File: src/rtl/gbsha_fir_pkg.sv
// Shared definitions for the gbsha FIR test chain: default widths,
// inverse-filter FSM states and a generic signed saturation helper.
package gbsha_fir_pkg;

  localparam int DEF_BW_Y   = 4;
  localparam int DEF_BW_X   = 2;
  localparam int DEF_FRAC   = 3;
  localparam int DEF_SETTLE = 4;

  typedef enum logic [1:0] {
    ST_IDLE     = 2'd0,
    ST_SETTLING = 2'd1,
    ST_RUN      = 2'd2
  } fsm_state_e;

  // Clamp v into the n-bit two's complement range (n <= 31).
  function automatic logic signed [31:0] sat_n(input logic signed [31:0] v,
                                               input int n);
    logic signed [31:0] hi;
    logic signed [31:0] lo;
    hi = (32'sd1 <<< (n - 1)) - 32'sd1;
    lo = -(32'sd1 <<< (n - 1));
    if (v > hi)      return hi;
    else if (v < lo) return lo;
    else             return v;
  endfunction

endpackage

File: src/rtl/gbsha_fir_inverse_dp.sv
// Combinational datapath of the FIR inverse: one recursion step
// x_new = ((y << FRAC) - x_state) >>> 1, plus round-half-up to the output width.
module gbsha_fir_inverse_dp
  import gbsha_fir_pkg::*;
#(
  parameter int BW_y = DEF_BW_Y,
  parameter int BW_x = DEF_BW_X,
  parameter int FRAC = DEF_FRAC,
  parameter int W    = BW_y + FRAC + 1
) (
  input  logic signed [BW_y-1:0] y_i,
  input  logic signed [W-1:0]    x_state_i,
  output logic signed [W-1:0]    x_new_o,
  output logic signed [BW_x-1:0] r_o,
  output logic                   state_clip_o,
  output logic                   out_clip_o
);

  localparam int HALF = 1 << (FRAC - 1);

  logic signed [W:0]  y_sh;
  logic signed [W:0]  d;
  logic signed [W:0]  x_shift;
  logic signed [W:0]  rnd;
  logic signed [W:0]  r_wide;
  logic signed [31:0] x_ext;
  logic signed [31:0] x_sat;
  logic signed [31:0] r_ext;
  logic signed [31:0] r_sat;

  // One guard bit above W keeps the subtraction and the rounding add exact.
  always_comb begin
    y_sh         = (W+1)'(y_i) <<< FRAC;
    d            = y_sh - (W+1)'(x_state_i);
    x_shift      = d >>> 1;
    x_ext        = 32'(x_shift);
    x_sat        = sat_n(x_ext, W);
    state_clip_o = (x_sat != x_ext);
    x_new_o      = x_sat[W-1:0];

    rnd          = (W+1)'(x_new_o) + (W+1)'(HALF);
    r_wide       = rnd >>> FRAC;
    r_ext        = 32'(r_wide);
    r_sat        = sat_n(r_ext, BW_x);
    out_clip_o   = (r_sat != r_ext);
    r_o          = r_sat[BW_x-1:0];
  end

endmodule

File: src/rtl/gbsha_fir_inverse.sv
// IIR inverse of y[n] = 2x[n] + x[n-1]: valid handshake, two-stage pipeline,
// settling FSM and sticky saturation flag.
//
//   state       | meaning
//   ST_IDLE     | no sample accepted since reset/clear
//   ST_SETTLING | 1..SETTLE-1 samples accepted, recursion still settling
//   ST_RUN      | SETTLE samples consumed, settled asserted
module gbsha_fir_inverse
  import gbsha_fir_pkg::*;
#(
  parameter int BW_y   = DEF_BW_Y,
  parameter int BW_x   = DEF_BW_X,
  parameter int FRAC   = DEF_FRAC,
  parameter int SETTLE = DEF_SETTLE
) (
  input  logic                   clk,
  input  logic                   reset,
  input  logic                   clear,
  input  logic                   in_valid,
  input  logic signed [BW_y-1:0] y_in,
  output logic                   out_valid,
  output logic signed [BW_x-1:0] x_out,
  output logic                   settled,
  output logic                   sat
);

  localparam int W     = BW_y + FRAC + 1;
  localparam int CNT_W = 4;
  localparam logic [CNT_W-1:0] SETTLE_C = CNT_W'(SETTLE);
  localparam logic [CNT_W-1:0] CNT_ONE  = CNT_W'(1);

  logic                   accept;
  logic signed [W-1:0]    x_new;
  logic signed [BW_x-1:0] r_new;
  logic                   state_clip;
  logic                   out_clip;

  logic signed [W-1:0]    x_state_q, x_state_d;
  logic                   v1_q, v1_d;
  logic signed [BW_x-1:0] r1_q, r1_d;
  logic                   oclip1_q, oclip1_d;
  logic                   out_valid_q, out_valid_d;
  logic signed [BW_x-1:0] x_out_q, x_out_d;
  logic                   sat_q, sat_d;
  logic [CNT_W-1:0]       cnt_q, cnt_d;
  fsm_state_e             state_q, state_d;

  assign accept = in_valid & ~clear;

  gbsha_fir_inverse_dp #(
    .BW_y (BW_y),
    .BW_x (BW_x),
    .FRAC (FRAC),
    .W    (W)
  ) u_dp (
    .y_i          (y_in),
    .x_state_i    (x_state_q),
    .x_new_o      (x_new),
    .r_o          (r_new),
    .state_clip_o (state_clip),
    .out_clip_o   (out_clip)
  );

  // Rounded value and its clip flag ride along in stage 1 so the output
  // clip is only reported when it reaches x_out.
  always_comb begin
    x_state_d = x_state_q;
    r1_d      = r1_q;
    oclip1_d  = oclip1_q;
    v1_d      = accept;
    if (clear) begin
      x_state_d = '0;
    end else if (in_valid) begin
      x_state_d = x_new;
      r1_d      = r_new;
      oclip1_d  = out_clip;
    end
    out_valid_d = v1_q & ~clear;
    x_out_d     = out_valid_d ? r1_q : x_out_q;
    sat_d       = sat_q | (accept & state_clip) | (out_valid_d & oclip1_q);
  end

  always_ff @(posedge clk) begin
    if (reset) begin
      x_state_q   <= '0;
      v1_q        <= 1'b0;
      r1_q        <= '0;
      oclip1_q    <= 1'b0;
      out_valid_q <= 1'b0;
      x_out_q     <= '0;
      sat_q       <= 1'b0;
    end else begin
      x_state_q   <= x_state_d;
      v1_q        <= v1_d;
      r1_q        <= r1_d;
      oclip1_q    <= oclip1_d;
      out_valid_q <= out_valid_d;
      x_out_q     <= x_out_d;
      sat_q       <= sat_d;
    end
  end

  always_ff @(posedge clk) begin
    if (reset) begin
      state_q <= ST_IDLE;
      cnt_q   <= '0;
    end else begin
      state_q <= state_d;
      cnt_q   <= cnt_d;
    end
  end

  always_comb begin
    state_d = state_q;
    cnt_d   = cnt_q;
    if (clear) begin
      state_d = ST_IDLE;
      cnt_d   = '0;
    end else if (in_valid) begin
      case (state_q)
        ST_IDLE: begin
          cnt_d   = CNT_ONE;
          state_d = (SETTLE_C == CNT_ONE) ? ST_RUN : ST_SETTLING;
        end
        ST_SETTLING: begin
          cnt_d = cnt_q + CNT_ONE;
          if (cnt_d == SETTLE_C) state_d = ST_RUN;
        end
        ST_RUN: state_d = ST_RUN;
        default: begin
          state_d = ST_IDLE;
          cnt_d   = '0;
        end
      endcase
    end
  end

  always_comb begin
    settled = (state_q == ST_RUN);
  end

  assign out_valid = out_valid_q;
  assign x_out     = x_out_q;
  assign sat       = sat_q;

endmodule
File: config.mk
export PLATFORM = ihp-sg13g2
export DESIGN_NAME = gbsha_fir_inverse
export DESIGN_NICKNAME = d
export VERILOG_FILES = /design/src/rtl/gbsha_fir_pkg.sv /design/src/rtl/gbsha_fir_inverse_dp.sv /design/src/rtl/gbsha_fir_inverse.sv
export SDC_FILE = /design/constraint.sdc
export NUM_CORES = 1
export LEC_CHECK = 0
export BUFFER_PORTS_ARGS = -buffer_cell sg13g2_buf_2
export CORE_ASPECT_RATIO = 1.75
export CORE_MARGIN = 20
export CORE_UTILIZATION = 45
export CTS_CLUSTER_DIAMETER = 40
export CTS_CLUSTER_SIZE = 8
export DETAILED_ROUTE_END_ITERATION = 8
export GPL_ROUTABILITY_DRIVEN = 1
export PLACE_DENSITY_LB_ADDON = 0.1
export REMOVE_ABC_BUFFERS = 1
export SLEW_MARGIN = 0
export SYNTH_ARGS = -nofsm -noshare
export SYNTH_HDL_FRONTEND = slang
export SYNTH_SLANG_ARGS = --single-unit
File: constraint.sdc
create_clock -name clk -period 3.4 [get_ports clk]
set_clock_uncertainty 0.05 [all_clocks]
set_input_delay 0 -clock clk [delete_from_list [all_inputs] [get_ports clk]]
set_output_delay 0 -clock clk [all_outputs]
set_load 0.01 [all_outputs]
== Word level (Yosys, flattened, before mapping) ==
Cells that the tools add are included.
Word-level totals
  word-level logic and storage cells: 42
  input port bits: 8
  register bits after elaboration: 22
  output and inout bits: 5
Operators by class
  reduce and logical (&&, ||, !) cells: 5
  $lt $le $gt $ge: 4
  bitwise gates (word level): 8
  eq/ne operators: 6
  muxes and demuxes: 7
  $add $sub $neg: 3
Operators by type and width (count)
  32-bit two-way mux: 4
  32-bit by 6-bit != test with 1-bit output: 1
  32-bit by 8-bit != test with 1-bit output: 1
  4-bit case mux with 3 select lines: 1
  8-bit by 4-bit adder with 9-bit output (second input constant): 1
  7-bit by 8-bit subtractor with 9-bit output: 1
  8-bit > comparator (second input constant): 1
  8-bit less-than comparator (second input constant): 1
  6-bit by 2-bit > comparator with 1-bit output (second input constant): 1
  6-bit by 2-bit less-than comparator with 1-bit output (second input constant): 1
  2-bit case mux with 3 select lines: 1
  2-bit AND reduction: 3
  4-bit by 1-bit adder with 4-bit output (second input constant): 1
  1-bit bitwise AND: 4
  4-bit by 3-bit == test with 1-bit output (second input constant): 1
  2-bit by 1-bit == test with 1-bit output (second input constant): 1
  2-bit == test (second input constant): 1
  2-bit zero test: 1
  2-bit two-way mux: 1
  2-bit != test (second input constant): 1
  1-bit NOT: 2
  1-bit bitwise OR: 2
  2-bit OR reduction: 1

== Depth between registers and ports, before layout ==
Gate-level depths: netlist (run 1).
  depth in word-level cells: 9
  mapped depth: 9
  mapped depth without buffers: 8

== By module ==
Synthesis (run 1) repeated with hierarchy kept, for this count alone.
Unflattened totals
  cell total of the unflattened synthesis: 206
  area total of the unflattened synthesis: 2839.3 um2
Modules (own cells, without submodules)
  gbsha_fir_inverse: times used 1, seq. area each 1077.8 um2, cells an instance 106, area an instance 1828.8 um2
  gbsha_fir_inverse_dp: times used 1, seq. area each 0.0 um2, cells an instance 100, area an instance 1010.5 um2

== Worst setup path before layout (run 1) ==
No wires, ideal clock.
  path kind: register -> register
  start: reg x_state_q[0]
  end: reg oclip1_q
  arrival: 1.314 ns
  cell stages (with the launch flop): 10
  required time: 3.229 ns
  path slack: 1.915 ns
  buffers on the path: 1
  cell sequence: dfrbpq_1 -> nor3_2 -> buf_8 -> a221oi_1 -> or3_2 -> a221oi_1 -> o21ai_1 -> a221oi_1 -> or2_1 -> a21oi_2
On the way
  longest elaborated chain between the ends: 9
  elaborated cells between the ends (all ways): 11
Ends and longest elaborated chain
  start: declaration: RTL line gbsha_fir_inverse.sv:38  | logic signed [W-1:0] x_state_q, x_state_d;
  start signal: assignment: RTL line gbsha_fir_inverse.sv:93  | x_state_q <= x_state_d;
  7-bit by 8-bit subtractor with 9-bit output *: RTL line gbsha_fir_inverse_dp.sv:34  | d = y_sh - (W+1)'(x_state_i);
  8-bit less-than comparator: RTL line gbsha_fir_pkg.sv:24  | else if (v < lo) return lo;
  32-bit two-way mux: RTL line gbsha_fir_pkg.sv:24
  32-bit two-way mux *: RTL line gbsha_fir_pkg.sv:23  | if (v > hi) return hi;
  8-bit by 4-bit adder with 9-bit output *: RTL line gbsha_fir_inverse_dp.sv:41  | rnd = (W+1)'(x_new_o) + (W+1)'(HALF);
  6-bit by 2-bit less-than comparator with 1-bit output: RTL line gbsha_fir_pkg.sv:24
  32-bit two-way mux: RTL line gbsha_fir_pkg.sv:24
  32-bit two-way mux: RTL line gbsha_fir_pkg.sv:23
  32-bit by 6-bit != test with 1-bit output *: RTL line gbsha_fir_inverse_dp.sv:45  | out_clip_o = (r_sat != r_ext);
  end signal: assignment: RTL line gbsha_fir_inverse.sv:96  | oclip1_q <= oclip1_d;
  end: declaration: RTL line gbsha_fir_inverse.sv:41  | logic oclip1_q, oclip1_d;
Mark *: on every way between the ends. The rest lies on a longest branch, timed or not.
A chain may end at the register's enable or synchronous reset.

== Worst setup path in the final report (run 1) ==
Same ends and word-level chain as after synthesis.

==> results.sh, run 1 <==
export IMPL_io_pins=13
export IMPL_critPathRequiredTime_ns=3.43
export IMPL_ant_nets=0
export IMPL_grt_max_degree=9
export IMPL_drv_slew=0
export IMPL_nets=270
export IMPL_numCtsBuffers=5
export IMPL_critPathMaxFanout=6
export IMPL_period_needed_ns=1.778
export IMPL_drive_gt1_frac=0.1031
export IMPL_avgSynthCellArea_um2=14.13
export IMPL_whs_path_depth=3
export IMPL_yosys_register_bits=22
export IMPL_outcome="finished, final reports clean"
export IMPL_core_area_um2=6604
export IMPL_yosys_area_top_type="dfrbpq_1"
export IMPL_leakage_nw=207.8
export IMPL_synth_warnings=1
export IMPL_hold_viol_final=0
export IMPL_cts_tree="done"
export IMPL_antenna_found_initial=0
export IMPL_postCtsSetupBuffers=0
export IMPL_grt_pass1_wl_um=8971
export IMPL_synth_common_cells="32 x nor2_1, 22 x dfrbpq_1, 15 x o21ai_1"
export IMPL_place_gp_congestion=0.4831
export IMPL_rr_startpoint="x_state_q[0]"
export IMPL_post_route_period_util=0.5228
export IMPL_routedWlPerCell_um=20.95
export IMPL_n_antenna_cell=0
export IMPL_port_buffers=12
export IMPL_max_freq_mhz=562.6
export IMPL_worstRegToRegCells=8
export IMPL_synth_most_common_cell="nor2_1"
export IMPL_synth_flop_cell="dfrbpq_1"
export IMPL_synthTopCellsByArea="dfrbpq_1 35%, nor2_1 7.5%, o21ai_1 4.4%"
export IMPL_die_w_um=102.8
export IMPL_drt_iter0_drc=105
export IMPL_drv_fanout=0
export IMPL_grt_pass1_vias=1498
export IMPL_max_slew_margin=0.8179
export IMPL_vias=1609
export IMPL_yosysUniqueCellTypes=36
export IMPL_postRouteWirelength_um=5490
export IMPL_yosysTopAreaCellShare=0.3468
export IMPL_holdCritPathClass="in2reg"
export IMPL_r2r_end="oclip1_q"
export IMPL_areaGrowthSynthToFinish_pct=9.048
export IMPL_worstHoldStart="in_valid"
export IMPL_synth_yosys_seq_area_share=0.3468
export IMPL_netlist_area_um2=3108
export IMPL_worstMarginPinSlew_ns=0.4565
export IMPL_path_class="reg2reg"
export IMPL_rsz0062_at_grt="no"
export IMPL_r2r_slack_ns=1.62
export IMPL_dr_pass1_iters=4
export IMPL_setup_violations=0
export IMPL_arrival_ns=1.80
export IMPL_clkTransAtPathRegs_ns=0.04
export IMPL_worstSetupEndpointType="flop"
export IMPL_maxCapViolCount=0
export IMPL_holdPathEnd="x_state_q[4]"
export IMPL_clk_latency_ns=0.19
export IMPL_netlist_instances=220
export IMPL_htree_levels=2
export IMPL_placementRows=28
export IMPL_taps=0
export IMPL_cp_start_kind="flop"
export IMPL_start_util=0.4706
export IMPL_dp_slack_ns=1.622
export IMPL_setup_tns_ns=0
export IMPL_fillCellCount=417
export IMPL_layout_setup_ws_ns=1.622
export IMPL_cts_root_buf="buf_4"
export IMPL_cts_resized=0
export IMPL_power_density_nw_per_um2=165.5
export IMPL_drc_errors=0
export IMPL_die_height_um=149.9
export IMPL_detailed_place_hpwl_um=4386
export IMPL_die_area_um2=15420
export IMPL_grt_use_total=0.05246
export IMPL_peakVddDrop_v=0.0008191
export IMPL_clkSinkCount=22
export IMPL_gr_total_overflow=0
export IMPL_drt_vias_per_instance=6.141
export IMPL_clockBufferDepth=2
-- layout by cell type (no fill, tap or decap), types with 3 or more instances in the layout --
cell type and count:
nor2b_1 6, a22oi_1 8, buf_2 12, nand2_1 14, nor2_1 32, or2_1 3
tiehi 22, buf_4 5, nand2b_1 10, nand3_1 7, xnor2_1 7, mux2_1 3
inv_1 11, a21o_1 5, nor4_1 5, buf_1 12, a21oi_1 13, a221oi_1 8
or3_1 3, and2_1 7, dfrbpq_1 22, o21ai_1 15, xor2_1 7, nor3_1 8
-- what timing repair did --
item | 4_1_cts | 5_1_grt
hold buffers | 1 | 0
endpoints found under the setup margin | 0 | 0
endpoints found under the hold margin | 3 | 0
-- flip-flops by register name, indices dropped and copies added (netlist names) --
| register | flops |
|---|---|
| x_state_q | 8 |
| cnt_q | 4 |
| r1_q | 2 |
| state_q | 2 |
| x_out | 2 |
| oclip1_q | 1 |
| out_valid | 1 |
| sat | 1 |
| v1_q | 1 |
-- routing by layer --
metal | global-route usage | wire, um | up-vias
Metal5 | 0 | 0 | -
Metal4 | 0.0009756 | 263 | 0
Metal3 | 0.06235 | 1961 | 52
Metal2 | 0.1620 | 3265 | 706
Metal1 | - | - | 851
-- worst max-delay path, stage by stage, from the launching register on --
cell      delay (ns)
dfrbpq_1        0.23
nor4_1          0.42
nand3_1         0.21
and2_1          0.12
a221oi_1        0.12
o21ai_1         0.08
a221oi_1        0.23
or2_1           0.15
a21oi_2         0.05
-- worst max path at each step --
stage	start	slack, ns	end	cells past startpoint
2_1_floorplan	x_state_q[0]	1.84	oclip1_q	8
3_3_place_gp	x_state_q[0]	1.62	oclip1_q	8
3_5_place_dp	x_state_q[0]	1.62	oclip1_q	8
5_1_grt	x_state_q[0]	1.42	r1_q[0]	8
4_1_cts	x_state_q[0]	1.61	oclip1_q	8
6_report	x_state_q[0]	1.62	oclip1_q	8
-- cell families (layout without fill, tap and decap cells) --
group / after synthesis / count (layout) / share of synthesized area
AO/OA/AOI/OAI: 50 / 50 / 0.1721
XOR/XNOR: 14 / 14 / 0.06539
buffers and inverters: 20 / 41 / 0.06948
flip-flops: 22 / 22 / 0.3468
multiplexers: 3 / 3 / 0.01751
other: 1 / 22 / 0.002335
AND/OR/NAND/NOR: 110 / 110 / 0.3264
-- report_power, final --
| group | total [mW] | switching [mW] | internal [mW] |
|---|---|---|---|
| sequential | 0.366 | 0.00559 | 0.361 |
| clock | 0.112 | 0.0559 | 0.0559 |
| combinational | 0.0827 | 0.0490 | 0.0337 |
| total | 0.561 | 0.110 | 0.450 |
-- through the flow --
step           area, um^2  utilization  power, mW  std cells  hold slack, ns
2_1_floorplan        3094            -     0.4259        230        0.002717
3_3_place_gp         3290       0.4981     0.4523        254          0.1207
3_5_place_dp         3290       0.4981     0.4518        254          0.1210
4_1_cts              3389       0.5132     0.5648        262        0.001948
5_1_grt              3389       0.5132     0.5834        262         0.02498
6_report             3389       0.5132     0.5609        262        0.007280
-- cell type report --
type	instances	area [um^2]	share of cell area
timing repair buffer	25	212.3	0.06263
tie	22	159.7	0.04711
multi-input combinational	177	1807	0.5332
sequential	22	1078	0.3180
inverter	9	48.99	0.01445
clock inverter	2	10.89	0.003212
clock buffer	5	72.58	0.02141
Power figures use the tool's default switching activity.
==> run 2, diff against run 1 <==
--- a/config.mk
+++ b/config.mk
@@ -5,8 +5,8 @@
 export SDC_FILE = /design/constraint.sdc
 export NUM_CORES = 1
 export LEC_CHECK = 0
+export ABC_AREA = 1
 export BUFFER_PORTS_ARGS = -buffer_cell sg13g2_buf_2
-export CORE_ASPECT_RATIO = 1.75
 export CORE_MARGIN = 20
 export CORE_UTILIZATION = 45
 export CTS_CLUSTER_DIAMETER = 40
==> constraint.sdc (replaced) <==
create_clock -name clk -period 1.5 [get_ports clk]
set_clock_uncertainty 0.05 [all_clocks]
set_input_delay 0 -clock clk [delete_from_list [all_inputs] [get_ports clk]]
set_output_delay 0 -clock clk [all_outputs]
set_load 0.01 [all_outputs]
==> run 2 against run 1 <==
Effect of this change:
- via count fell by 40%
- synthesized cell count is 35% lower
- first-iteration DRC count is 67% lower
- wire length is 40% lower
- utilization up 6.0 points
- register-to-register slack lost 1.5 ns
- fmax increased by 31%
- largest cell class is now flip-flops and latches
==> results.sh, run 2 <==
export IMPL_postRouteWirelength_um=3297
export IMPL_io_pins=13
export IMPL_die_w_um=109.2
export IMPL_drv_slew=0
export IMPL_core_area_um2=4411
export IMPL_max_slew_margin=0.8764
export IMPL_synth_most_common_cell="dfrbpq_1"
export IMPL_maxCapViolCount=0
export IMPL_detailed_place_hpwl_um=2585
export IMPL_peakVddDrop_v=0.005111
export IMPL_vias=969
export IMPL_routed_wl_metal4_um=160
export IMPL_yosys_register_bits=22
export IMPL_numCtsBuffers=5
export IMPL_finalPower_mw=1.171
export IMPL_grt_pass1_vias=982
export IMPL_clockBufferDepth=2
export IMPL_synthTopCellsByArea="dfrbpq_1 50%, a21oi_1 8.0%, o21ai_1 6.7%"
export IMPL_placementRows=17
export IMPL_antenna_found_initial=0
export IMPL_clkTransAtPathRegs_ns=0.07
export IMPL_start_util=0.4879
export IMPL_yosysUniqueCellTypes=21
export IMPL_cp_start_kind="flop"
export IMPL_regMostFlops="x_state_q"
export IMPL_setup_violations=0
export IMPL_avgSynthCellArea_um2=15.05
export IMPL_yosys_area_top_type="dfrbpq_1"
export IMPL_cts_root_buf="buf_2"
export IMPL_netlist_area_um2=2152
export IMPL_drt_vias_per_instance=5.154
export IMPL_fillCellCount=269
export IMPL_die_height_um=109.2
export IMPL_holdCritPathClass="in2reg"
export IMPL_dr_pass1_iters=4
export IMPL_period_needed_ns=1.357
export IMPL_ant_nets=0
export IMPL_power_density_nw_per_um2=463.1
export IMPL_setup_tns_ns=0
export IMPL_max_freq_mhz=737.0
export IMPL_yosysTopAreaCellShare=0.5008
export IMPL_multi_input_area_um2=958.0
export IMPL_wl_metal3_um=1248
export IMPL_worstSetupEndpointType="flop"
export IMPL_synth_yosys_seq_area_share=0.5008
export IMPL_n_antenna_cell=0
export IMPL_mostFrequentLayoutCell="tiehi"
export IMPL_grt_pass1_wl_um=5644
export IMPL_most_common_layout_cells="22 x tiehi, 19 x a21oi_1, 19 x dfrbpq_1"
export IMPL_critPathRequiredTime_ns=1.52
export IMPL_largest_reg_flops=8
export IMPL_grt_use_total=0.04272
export IMPL_arrival_ns=1.38
export IMPL_critPathMaxFanout=4
export IMPL_htree_levels=2
export IMPL_path_class="reg2reg"
export IMPL_drv_fanout=0
export IMPL_nets=196
export IMPL_die_area_um2=11910
export IMPL_drc_errors=0
export IMPL_port_buffers=12
export IMPL_areaGrowthSynthToFinish_pct=17.54
export IMPL_leakage_nw=122.7
export IMPL_synth_common_cells="22 x dfrbpq_1, 19 x a21oi_1, 16 x inv_1, 16 x o21ai_1"
export IMPL_post_route_period_util=0.9046
export IMPL_drt_iter0_drc=35
export IMPL_clk_latency_ns=0.20
export IMPL_reg_largest_list="x_state_q x8, cnt_q x4"
export IMPL_place_gp_congestion=0.4912
export IMPL_synth_flop_cell="dfrbpq_1"
export IMPL_outcome="finished, final reports clean"
export IMPL_grt_max_degree=9
export IMPL_drive_gt1_frac=0.1649
export IMPL_routedWlPerCell_um=17.54
export IMPL_clkSinkCount=22
export IMPL_netlist_instances=143
export IMPL_wl_metal2_um=1888
export IMPL_seqCellArea_um2=1083
export IMPL_worstMarginPinSlew_ns=0.3099
export IMPL_gr_total_overflow=0
export IMPL_taps=0
export IMPL_hold_viol_final=0
export IMPL_synth_warnings=1
export IMPL_cts_tree="done"
[run 2: cell types whose count changed after synthesis, sizes merged, moves of 5 or more]
cell / previous run / this run
a21o: 5 / 0
a21oi: 14 / 20
a221oi: 8 / 0
a22oi: 8 / 0
and2: 7 / 0
buf: 11 / 2
inv: 9 / 17
nand2: 14 / 20
nor2: 33 / 13
nor4: 7 / 1
xor2: 7 / 1
[run 2: repair_timing]
item                                   4_1_cts  5_1_grt
setup buffers                                0        2
endpoints found under the hold margin        6        0
setup endpoints to repair                    0        2
gates resized for setup                      0        3
hold buffers                                 2        0
[run 2: final timing paths]
kind | to | depth (start not counted) | slack [ns] | from
max | oclip1_q | 15 | 0.14 | x_state_q[0]
min | r1_q[1] | 3 | 0.04 | clear
max reg2reg | oclip1_q | 15 | 0.14 | x_state_q[0]
min reg2reg | out_valid | 2 | 0.24 | v1_q
[run 2: metrics by stage]
stage	hold slack, ns	std cells	util	area (um^2)	setup WS, ns
after floorplan	0.005853	162	-	2290	0.2710
after global placement	0.08542	177	0.5487	2420	0.1682
after detailed placement	0.09264	177	0.5487	2420	0.1184
after CTS	0.02460	186	0.5689	2509	0.09315
after global routing	0.03118	188	0.5734	2529	-0.007205
final	0.03761	188	0.5734	2529	0.1431
[run 2: area by class of cell]
type | instances | area share
Tie cell | 22 | 0.06313
Clock inverter | 2 | 0.004304
Clock buffer | 5 | 0.01793
Multi-Input combinational cell | 101 | 0.3788
Sequential cell | 22 | 0.4283
Timing Repair Buffer | 19 | 0.07030
Inverter | 17 | 0.03730
[run 2: metal layers]
layer / track usage / vias to the layer above / share of wire
Metal1: - / 550 / -
Metal2: 0.1192 / 394 / 0.57
Metal3: 0.05830 / 25 / 0.38
Metal4: 0.001600 / 0 / 0.049
Metal5: 0 / - / 0
[run 2: critical path, cell delays in order, from the launching register on]
cell and delay, ns:
dfrbpq_2 0.21, nor3_2 0.13, nand2_2 0.07, nand2_2 0.04
nand2_2 0.05, nand2_2 0.04, nand2_2 0.05, nand2_2 0.05
nand2_1 0.08, nand2_1 0.06, nand2_1 0.07, nand2_2 0.05
inv_1 0.05, a21oi_1 0.10, nor2b_2 0.06, a21oi_1 0.07
[run 2: cell families after synthesis]
group / count (synthesis) / share of synthesized area
other: 1 / 0.003373
flip-flops: 22 / 0.5008
AND/OR/NAND/NOR: 55 / 0.2234
XOR/XNOR: 10 / 0.06745
buffers and inverters: 19 / 0.05059
AO/OA/AOI/OAI: 36 / 0.1543
[run 2: where the power goes]
part	internal [mW]	switching, mW	total (mW)
Clock	0.0708	0.126	0.197
Sequential	0.813	0.00949	0.823
Combinational	0.0620	0.0891	0.151
Total	0.946	0.225	1.17
